File: src/rtl/gcp_pkg.sv
// Shared definitions for the global command processor: register map,
// register field positions and AXI response codes.
package gcp_pkg;

   // Register map (byte addresses within the 4 KiB AXI4-Lite window)
   localparam logic [11:0] ADDR_CTRL       = 12'h000;
   localparam logic [11:0] ADDR_STATUS     = 12'h004;
   localparam logic [11:0] ADDR_IRQ_EN     = 12'h008;
   localparam logic [11:0] ADDR_IRQ_STATUS = 12'h00C;
   localparam logic [11:0] ADDR_PERF       = 12'h010;
   localparam logic [11:0] ADDR_TPC_BASE   = 12'h100;
   localparam int unsigned TPC_STRIDE      = 16;
   localparam int unsigned MAX_TPCS        = 8;

   // Offsets inside one per-TPC register block
   localparam logic [3:0] TPC_OFS_PC   = 4'h0;
   localparam logic [3:0] TPC_OFS_STAT = 4'h4;

   // Field positions
   localparam int unsigned CTRL_START_BIT    = 0;
   localparam int unsigned CTRL_MASK_LSB     = 8;
   localparam int unsigned STAT_BUSY_LSB     = 0;
   localparam int unsigned STAT_DONE_LSB     = 8;
   localparam int unsigned STAT_ERR_LSB      = 16;
   localparam int unsigned STAT_ALL_DONE_BIT = 31;
   localparam int unsigned IRQ_DONE_BIT      = 0;
   localparam int unsigned IRQ_ERR_BIT       = 1;
   localparam int unsigned PC_W              = 20;

   typedef enum logic [1:0] {
      RESP_OKAY   = 2'b00,
      RESP_EXOKAY = 2'b01,
      RESP_SLVERR = 2'b10,
      RESP_DECERR = 2'b11
   } axi_resp_e;

   // True when the address falls in the per-TPC register window
   // (ADDR_TPC_BASE .. ADDR_TPC_BASE + MAX_TPCS*TPC_STRIDE - 1)
   function automatic logic tpc_window(input logic [11:0] addr);
      return (addr[11:7] == ADDR_TPC_BASE[11:7]);
   endfunction

   // TPC index of an address inside the per-TPC window
   function automatic logic [2:0] tpc_index(input logic [11:0] addr);
      return addr[6:4];
   endfunction

endpackage

File: src/rtl/gcp_barrier.sv
// Hardware barrier across the enabled TPCs: releases all of them with a
// one-cycle grant once every enabled TPC is requesting.
module gcp_barrier
   import gcp_pkg::*;
#(
   parameter int unsigned NUM_TPCS = 4
) (
   input  logic                clk,
   input  logic                rst_n,
   input  logic [NUM_TPCS-1:0] en,
   input  logic [NUM_TPCS-1:0] sync_request,
   output logic                global_sync_out,
   output logic [NUM_TPCS-1:0] sync_grant
);

   logic cond;
   logic cond_q;
   logic release_now;

   // Barrier condition and its rising edge; a partial request set never releases
   always_comb begin
      cond        = (en != '0) && ((sync_request & en) == en);
      release_now = cond & ~cond_q;
   end

   // Edge-detect register and registered one-cycle release outputs
   always_ff @(posedge clk or negedge rst_n) begin
      if (!rst_n) begin
         cond_q          <= 1'b0;
         global_sync_out <= 1'b0;
         sync_grant      <= '0;
      end else begin
         cond_q          <= cond;
         global_sync_out <= release_now;
         sync_grant      <= release_now ? en : '0;
      end
   end

endmodule

File: src/rtl/global_cmd_processor.sv
// Global command processor: AXI4-Lite register file that launches the TPCs,
// reports their status, runs the cross-TPC barrier and drives the host IRQ.
// Optional feature macro: GCP_PERF_COUNTER_EN (adds PERF_CYCLES at 0x010).
module global_cmd_processor
   import gcp_pkg::*;
#(
   parameter int unsigned NUM_TPCS = 4
) (
   input  logic                clk,
   input  logic                rst_n,
   input  logic [11:0]         s_axi_awaddr,
   input  logic                s_axi_awvalid,
   output logic                s_axi_awready,
   input  logic [31:0]         s_axi_wdata,
   input  logic [3:0]          s_axi_wstrb,
   input  logic                s_axi_wvalid,
   output logic                s_axi_wready,
   output logic [1:0]          s_axi_bresp,
   output logic                s_axi_bvalid,
   input  logic                s_axi_bready,
   input  logic [11:0]         s_axi_araddr,
   input  logic                s_axi_arvalid,
   output logic                s_axi_arready,
   output logic [31:0]         s_axi_rdata,
   output logic [1:0]          s_axi_rresp,
   output logic                s_axi_rvalid,
   input  logic                s_axi_rready,
   output logic [NUM_TPCS-1:0] tpc_start,
   output logic [PC_W-1:0]     tpc_start_pc [0:NUM_TPCS-1],
   input  logic [NUM_TPCS-1:0] tpc_busy,
   input  logic [NUM_TPCS-1:0] tpc_done,
   input  logic [NUM_TPCS-1:0] tpc_error,
   output logic                global_sync_out,
   input  logic [NUM_TPCS-1:0] sync_request,
   output logic [NUM_TPCS-1:0] sync_grant,
   output logic                irq
);

   logic                wr_hs;
   logic                rd_hs;
   logic [7:0]          mask_q;
   logic [NUM_TPCS-1:0] en;
   logic [PC_W-1:0]     start_pc_q [0:NUM_TPCS-1];
   logic [1:0]          irq_en_q;
   logic [1:0]          irq_status_q;
   logic [1:0]          irq_set;
   logic [1:0]          irq_w1c;
   logic                all_done;
   logic                all_done_q;
   logic                err_any;
   logic                err_any_q;
   logic                wr_ctrl;
   logic                wr_irq_en;
   logic                wr_irq_stat;
   logic                start_issue;
   logic [NUM_TPCS-1:0] wr_pc_sel;
   logic [31:0]         rd_data;
   logic                unused_wr_bits;

   // Write strobes and the upper data bits never reach any register
   assign unused_wr_bits = ^{s_axi_wstrb, s_axi_wdata[31:PC_W]};

   assign wr_hs         = s_axi_awvalid & s_axi_wvalid & ~s_axi_bvalid;
   assign s_axi_awready = wr_hs;
   assign s_axi_wready  = wr_hs;
   assign s_axi_bresp   = RESP_OKAY;
   assign rd_hs         = s_axi_arvalid & ~s_axi_rvalid;
   assign s_axi_arready = rd_hs;
   assign s_axi_rresp   = RESP_OKAY;

   assign en           = mask_q[NUM_TPCS-1:0];
   assign tpc_start_pc = start_pc_q;

   // Write decode and status/interrupt event detection
   always_comb begin
      wr_ctrl     = wr_hs && (s_axi_awaddr == ADDR_CTRL);
      wr_irq_en   = wr_hs && (s_axi_awaddr == ADDR_IRQ_EN);
      wr_irq_stat = wr_hs && (s_axi_awaddr == ADDR_IRQ_STATUS);
      start_issue = wr_ctrl && s_axi_wdata[CTRL_START_BIT];
      wr_pc_sel   = '0;
      for (int unsigned i = 0; i < NUM_TPCS; i++) begin
         wr_pc_sel[i] = wr_hs && tpc_window(s_axi_awaddr)
                        && ({29'd0, tpc_index(s_axi_awaddr)} == i)
                        && (s_axi_awaddr[3:0] == TPC_OFS_PC);
      end
      all_done = (en != '0) && ((tpc_done & en) == en);
      err_any  = |(tpc_error & en);
      irq_set  = {err_any & ~err_any_q, all_done & ~all_done_q};
      irq_w1c  = wr_irq_stat ? s_axi_wdata[1:0] : 2'b00;
   end

   // Write response channel
   always_ff @(posedge clk or negedge rst_n) begin
      if (!rst_n) begin
         s_axi_bvalid <= 1'b0;
      end else if (wr_hs) begin
         s_axi_bvalid <= 1'b1;
      end else if (s_axi_bready) begin
         s_axi_bvalid <= 1'b0;
      end
   end

   // Control registers and the one-cycle start pulse (uses the mask being written)
   always_ff @(posedge clk or negedge rst_n) begin
      if (!rst_n) begin
         mask_q    <= '1;
         irq_en_q  <= '0;
         tpc_start <= '0;
      end else begin
         if (wr_ctrl) begin
            mask_q <= s_axi_wdata[CTRL_MASK_LSB +: 8];
         end
         if (wr_irq_en) begin
            irq_en_q <= s_axi_wdata[1:0];
         end
         tpc_start <= start_issue ? s_axi_wdata[CTRL_MASK_LSB +: NUM_TPCS] : '0;
      end
   end

   // Per-TPC start PC registers
   always_ff @(posedge clk or negedge rst_n) begin
      if (!rst_n) begin
         for (int unsigned i = 0; i < NUM_TPCS; i++) begin
            start_pc_q[i] <= '0;
         end
      end else begin
         for (int unsigned i = 0; i < NUM_TPCS; i++) begin
            if (wr_pc_sel[i]) begin
               start_pc_q[i] <= s_axi_wdata[PC_W-1:0];
            end
         end
      end
   end

   // Interrupt status (set beats same-cycle W1C) and registered irq output
   always_ff @(posedge clk or negedge rst_n) begin
      if (!rst_n) begin
         all_done_q   <= 1'b0;
         err_any_q    <= 1'b0;
         irq_status_q <= '0;
         irq          <= 1'b0;
      end else begin
         all_done_q   <= all_done;
         err_any_q    <= err_any;
         irq_status_q <= irq_set | (irq_status_q & ~irq_w1c);
         irq          <= |(irq_status_q & irq_en_q);
      end
   end

`ifdef GCP_PERF_COUNTER_EN
   logic [31:0] perf_q;
   logic        perf_clr;

   assign perf_clr = (wr_hs && (s_axi_awaddr == ADDR_PERF)) || start_issue;

   // Busy-cycle counter; clearing takes priority over counting
   always_ff @(posedge clk or negedge rst_n) begin
      if (!rst_n) begin
         perf_q <= '0;
      end else if (perf_clr) begin
         perf_q <= '0;
      end else if (|(tpc_busy & en)) begin
         perf_q <= perf_q + 32'd1;
      end
   end
`endif

   // Read data mux; unmapped addresses return zero
   always_comb begin
      rd_data = '0;
      if (s_axi_araddr == ADDR_CTRL) begin
         rd_data[CTRL_MASK_LSB +: 8] = mask_q;
      end else if (s_axi_araddr == ADDR_STATUS) begin
         rd_data[STAT_BUSY_LSB +: 8]    = 8'(tpc_busy);
         rd_data[STAT_DONE_LSB +: 8]    = 8'(tpc_done);
         rd_data[STAT_ERR_LSB +: 8]     = 8'(tpc_error);
         rd_data[STAT_ALL_DONE_BIT]     = all_done;
      end else if (s_axi_araddr == ADDR_IRQ_EN) begin
         rd_data[1:0] = irq_en_q;
      end else if (s_axi_araddr == ADDR_IRQ_STATUS) begin
         rd_data[IRQ_ERR_BIT:IRQ_DONE_BIT] = irq_status_q;
      end
`ifdef GCP_PERF_COUNTER_EN
      else if (s_axi_araddr == ADDR_PERF) begin
         rd_data = perf_q;
      end
`endif
      else if (tpc_window(s_axi_araddr)) begin
         for (int unsigned i = 0; i < NUM_TPCS; i++) begin
            if ({29'd0, tpc_index(s_axi_araddr)} == i) begin
               if (s_axi_araddr[3:0] == TPC_OFS_PC) begin
                  rd_data[PC_W-1:0] = start_pc_q[i];
               end else if (s_axi_araddr[3:0] == TPC_OFS_STAT) begin
                  rd_data[2:0] = {tpc_error[i], tpc_done[i], tpc_busy[i]};
               end
            end
         end
      end
   end

   // Read data channel
   always_ff @(posedge clk or negedge rst_n) begin
      if (!rst_n) begin
         s_axi_rvalid <= 1'b0;
         s_axi_rdata  <= '0;
      end else if (rd_hs) begin
         s_axi_rvalid <= 1'b1;
         s_axi_rdata  <= rd_data;
      end else if (s_axi_rready) begin
         s_axi_rvalid <= 1'b0;
      end
   end

   gcp_barrier #(
      .NUM_TPCS(NUM_TPCS)
   ) u_barrier (
      .clk             (clk),
      .rst_n           (rst_n),
      .en              (en),
      .sync_request    (sync_request),
      .global_sync_out (global_sync_out),
      .sync_grant      (sync_grant)
   );

endmodule

File: config.mk
export PLATFORM = asap7
export DESIGN_NAME = global_cmd_processor
export DESIGN_NICKNAME = d
export VERILOG_FILES = /design/src/rtl/gcp_pkg.sv /design/src/rtl/gcp_barrier.sv /design/src/rtl/global_cmd_processor.sv
export SDC_FILE = /design/constraint.sdc
export NUM_CORES = 1
export LEC_CHECK = 0
export ABC_CLOCK_PERIOD_IN_PS = 550
export BUFFER_PORTS_ARGS = -buffer_cell BUFx2_ASAP7_75t_R
export CORE_MARGIN = 1.2
export CORE_UTILIZATION = 45
export CORNER = WC
export CTS_BUF_LIST = BUFx8_ASAP7_75t_R
export CTS_CLUSTER_SIZE = 25
export DETAILED_ROUTE_END_ITERATION = 12
export PLACE_DENSITY = 0.71
export SLEW_MARGIN = 5
export SYNTH_ARGS = -nofsm -noshare
export SYNTH_HDL_FRONTEND = slang
export SYNTH_SLANG_ARGS = --single-unit
File: constraint.sdc
# times in ps, capacitances in fF
create_clock -name clk -period 550 [get_ports clk]
set_input_delay 0 -clock clk [delete_from_list [all_inputs] [get_ports clk]]
set_output_delay 0 -clock clk [all_outputs]
set_load 1 [all_outputs]
==> run metrics <==
syn avg cell area=around 0.14 um2; Inserted Diodes=0; row cnt=54; setup TNS=0 ps; remaining antenna violation count after routing=0; M4 Usage GRT=under 10%; Max H-tree Level=4; PD cells=3317 nW/um2; first drt pass iteration count=4; hold_sp=s_axi_wdata[19]; Layout area overhead=29.07%; min Tclk post-route=roughly 460 ps; number of DRC markers in iteration 0=between 200 and 250; boundary pin count=about 210; Arr. time, crit path=approximately 520 ps; WL per Instance=approximately 2.2 um; slack of the worst reg-to-reg path=~86 ps; Sequential Power Share=about two fifths; dpl hpwl=~1900 um; GRT overflow=0; r2r worst-path depth=6; fmax=roughly 2200 MHz; vias=between 8,000 and 9,000; maximum VDD drop=0.001487 V; dpl cell area=between 100 and 150 um2; GRT Overall Usage=between 10% and 20%; Total Routed Length=2646 um; M2 global-route usage=about a quarter; share of layout cells above drive strength 1=between 40% and 50%; CTS Sinks=128; leak pwr=between 1000 and 1500 nW; Max FO, Critical Path=40; synth top area cells=DFFASRHQNx1 (48%), OA21x2 (9.8%), NAND2x1 (9.7%); Setup violations, final=0; combinational group share of total power=about 14%; Die W=between 15 and 20 um; YS warnings=1; first-pass GRT wire length=3982 um; clock-pin slew on the worst setup and hold paths=between 20 and 25 ps; Setup CP Type=register to register; largest net degree at the start of global routing=60; mapped cell area=around 100 um2; worst slew pin tran=218.4 ps; Clock Skews=5.313 ps; total CTS buffers=17; max_cap viols=0; core area=217.3 um2; Hold Path Sink=tpc_start_pc[19]$_DFFE_PN0P_; most used routing layer=M2; Post-CTS Setup Inserts=0; clock power share=between 40% and 50%; die area=~300 um2; CTS tree=done; distinct cell type count after synthesis=35; outcome=completed; worst reg2reg path endpoint=tpc_start_pc[36]$_DFFE_PN0P_; synthesized instance count=about 730; Seq cells post-synth=around 130; Via-to-Cell Ratio=6.692; switching share of power=a little over a quarter; largest area contributor in the netlist=DFFASRHQNx1; CP endpoint kind=register; hold_ws=between 4 and 5 ps; starting density of the core=a little under half; GRT M3 Usage=between 10% and 20%; FF-to-FF Start=s_axi_bvalid$_DFFE_PN0P_; final period utilization=between 80 and 90%; CP required=approximately 600 ps; RSZ-0062 raised after global routing=false; Int Pwr=0.0003148 W; routability cong.=0.5832; fin. max-slew vios=0; worst-skew pair later-pin latency=88 ps; Startpoint Class=register; Die Span Y=~17 um; Final #Nets=between 1,000 and 1,500; Hold Path Cell Cnt=4; vias in the first global route=~7,400; sequential cell area fraction in the yosys report=about half; Util after Layout=about three fifths; Worst Hold Class=primary input to register; Port Buffer Count=~180; Synth top area share=between 40% and 50%; net switching power=0.0001143 W; Final Hold Viols=0; clk buf depth=2; DRC viols=0; CTS root buffer=BUFx8; post-route cell area=~130 um2; Slew headroom=a little under a third
-- synthesized netlist by cell type --
library cell / number
INVx1: 132
DFFASRHQNx1: 128
NAND2x1: 112
OA21x2: 97
AO21x1: 39
BUFx2: 35
AND3x1: 20
AND2x2: 18
OA211x2: 16
AO22x1: 13
BUFx3: 12
AO32x1: 11
BUFx6f: 10
NOR2x1: 10
OA22x2: 9
OR3x1: 9
AO221x1: 7
OAI21x1: 7
OR4x1: 7
AOI21x1: 6
OAI22x1: 6
OR5x1: 6
AND4x1: 4
AOI22x1: 2
OR2x2: 2
AO21x2: 1
AO222x2: 1
AOI211x1: 1
BUFx4f: 1
INVx2: 1
NAND3x1: 1
NOR3x1: 1
OA31x2: 1
TIEHIx1: 1
TIELOx1: 1
-- sequential cells by signal, indices dropped and copies added, names as in the netlist, 2 cells and up --
name and count:
irq_en_q 2, irq_status_q 2, mask_q 8, s_axi_rdata 21, tpc_start 4, tpc_start_pc 80, u_barrier.sync_grant 4
-- stage by stage --
step | setup WS, ps | power [W] | std cells
floorplan | 147.3 | 0.0002137 | 869
global placement | 102.8 | 0.0002331 | 1112
detailed placement | 99.74 | 0.0002335 | 1112
CTS | 89.35 | 0.0004311 | 1228
global route | 71.13 | 0.0004427 | 1228
finish | 86.14 | 0.0004305 | 1228
-- per-layer routing --
| metal | routed length (um) | vias up | part of all wire (%) |
|---|---|---|---|
| M6 | 0 | 0 | 0 |
| M2 | 983 | 4440 | 37 |
| M1 | - | 2993 | - |
| M4 | 352 | 120 | 13 |
| M3 | 1195 | 665 | 45 |
| M7 | 0 | - | 0 |
| M5 | 115 | 0 | 4.3 |
-- timing repair --
item,CTS,global route
endpoints found under the hold margin,178,0
endpoints found under the setup margin,0,0
hold buffers,85,0
-- worst max path at each step --
stage | startpoint | to | slack (ps) | cells past startpoint
after floorplan | s_axi_bvalid$_DFFE_PN0P_ | tpc_start_pc[43]$_DFFE_PN0P_ | 147 | 6
after global placement | s_axi_bvalid$_DFFE_PN0P_ | tpc_start_pc[32]$_DFFE_PN0P_ | 103 | 6
after detailed placement | s_axi_bvalid$_DFFE_PN0P_ | tpc_start_pc[36]$_DFFE_PN0P_ | 100 | 6
after CTS | s_axi_bvalid$_DFFE_PN0P_ | tpc_start_pc[36]$_DFFE_PN0P_ | 89 | 6
after global routing | s_axi_bvalid$_DFFE_PN0P_ | tpc_start_pc[36]$_DFFE_PN0P_ | 71 | 6
final | s_axi_bvalid$_DFFE_PN0P_ | tpc_start_pc[36]$_DFFE_PN0P_ | 86 | 6
-- cell usage in the layout (no fill, tap or decap), drive strengths merged, types with 9 or more instances in the layout --
| master | n |
|---|---|
| AND3 | 20 |
| AO32 | 11 |
| AO21 | 40 |
| AND2 | 18 |
| TIEHI | 128 |
| OR3 | 9 |
| OA211 | 16 |
| OA21 | 97 |
| TIELO | 15 |
| INV | 141 |
| DFFASRHQN | 128 |
| AO22 | 13 |
| NAND2 | 112 |
| NOR2 | 10 |
| BUF | 301 |
| OA22 | 9 |
-- logic make-up after synthesis --
family | count (synthesis) | share of synthesized area (%)
simple gates | 190 | 17.00
other cells | 2 | 0.08698
buf+inv | 191 | 10.95
flops | 128 | 48.25
compound gates | 217 | 23.72
-- worst max-delay path, cell delays in order (launching register included) --
cell and delay (ps):
DFFASRHQNx1 106, NAND3x1 44, OR4x1 78, OR3x1 49
BUFx5 71, NAND2x1 36, OA21x2 38
-- final cells by class --
type | instances | area, um2
well taps | 108 | 3.149
inverters | 133 | 5.832
multi-input cells | 407 | 40.96
flip-flops and latches | 128 | 48.52
clock inverters | 8 | 0.4520
tie cells | 143 | 6.255
fillers | 1214 | 87.49
clock buffers | 23 | 4.024
repair buffers | 278 | 20.62
-- power by group through the flow --
stage	registers [W]	clock network, W	logic, W
5_1_grt	0.000179	0.000200	0.0000633
3_3_place_gp	0.000183	0	0.0000501
3_5_place_dp	0.000183	0	0.0000505
6_report	0.000179	0.000191	0.0000600
2_1_floorplan	0.000183	0	0.0000312
4_1_cts	0.000179	0.000193	0.0000593
Note: power is estimated with default switching activity, not from simulation.
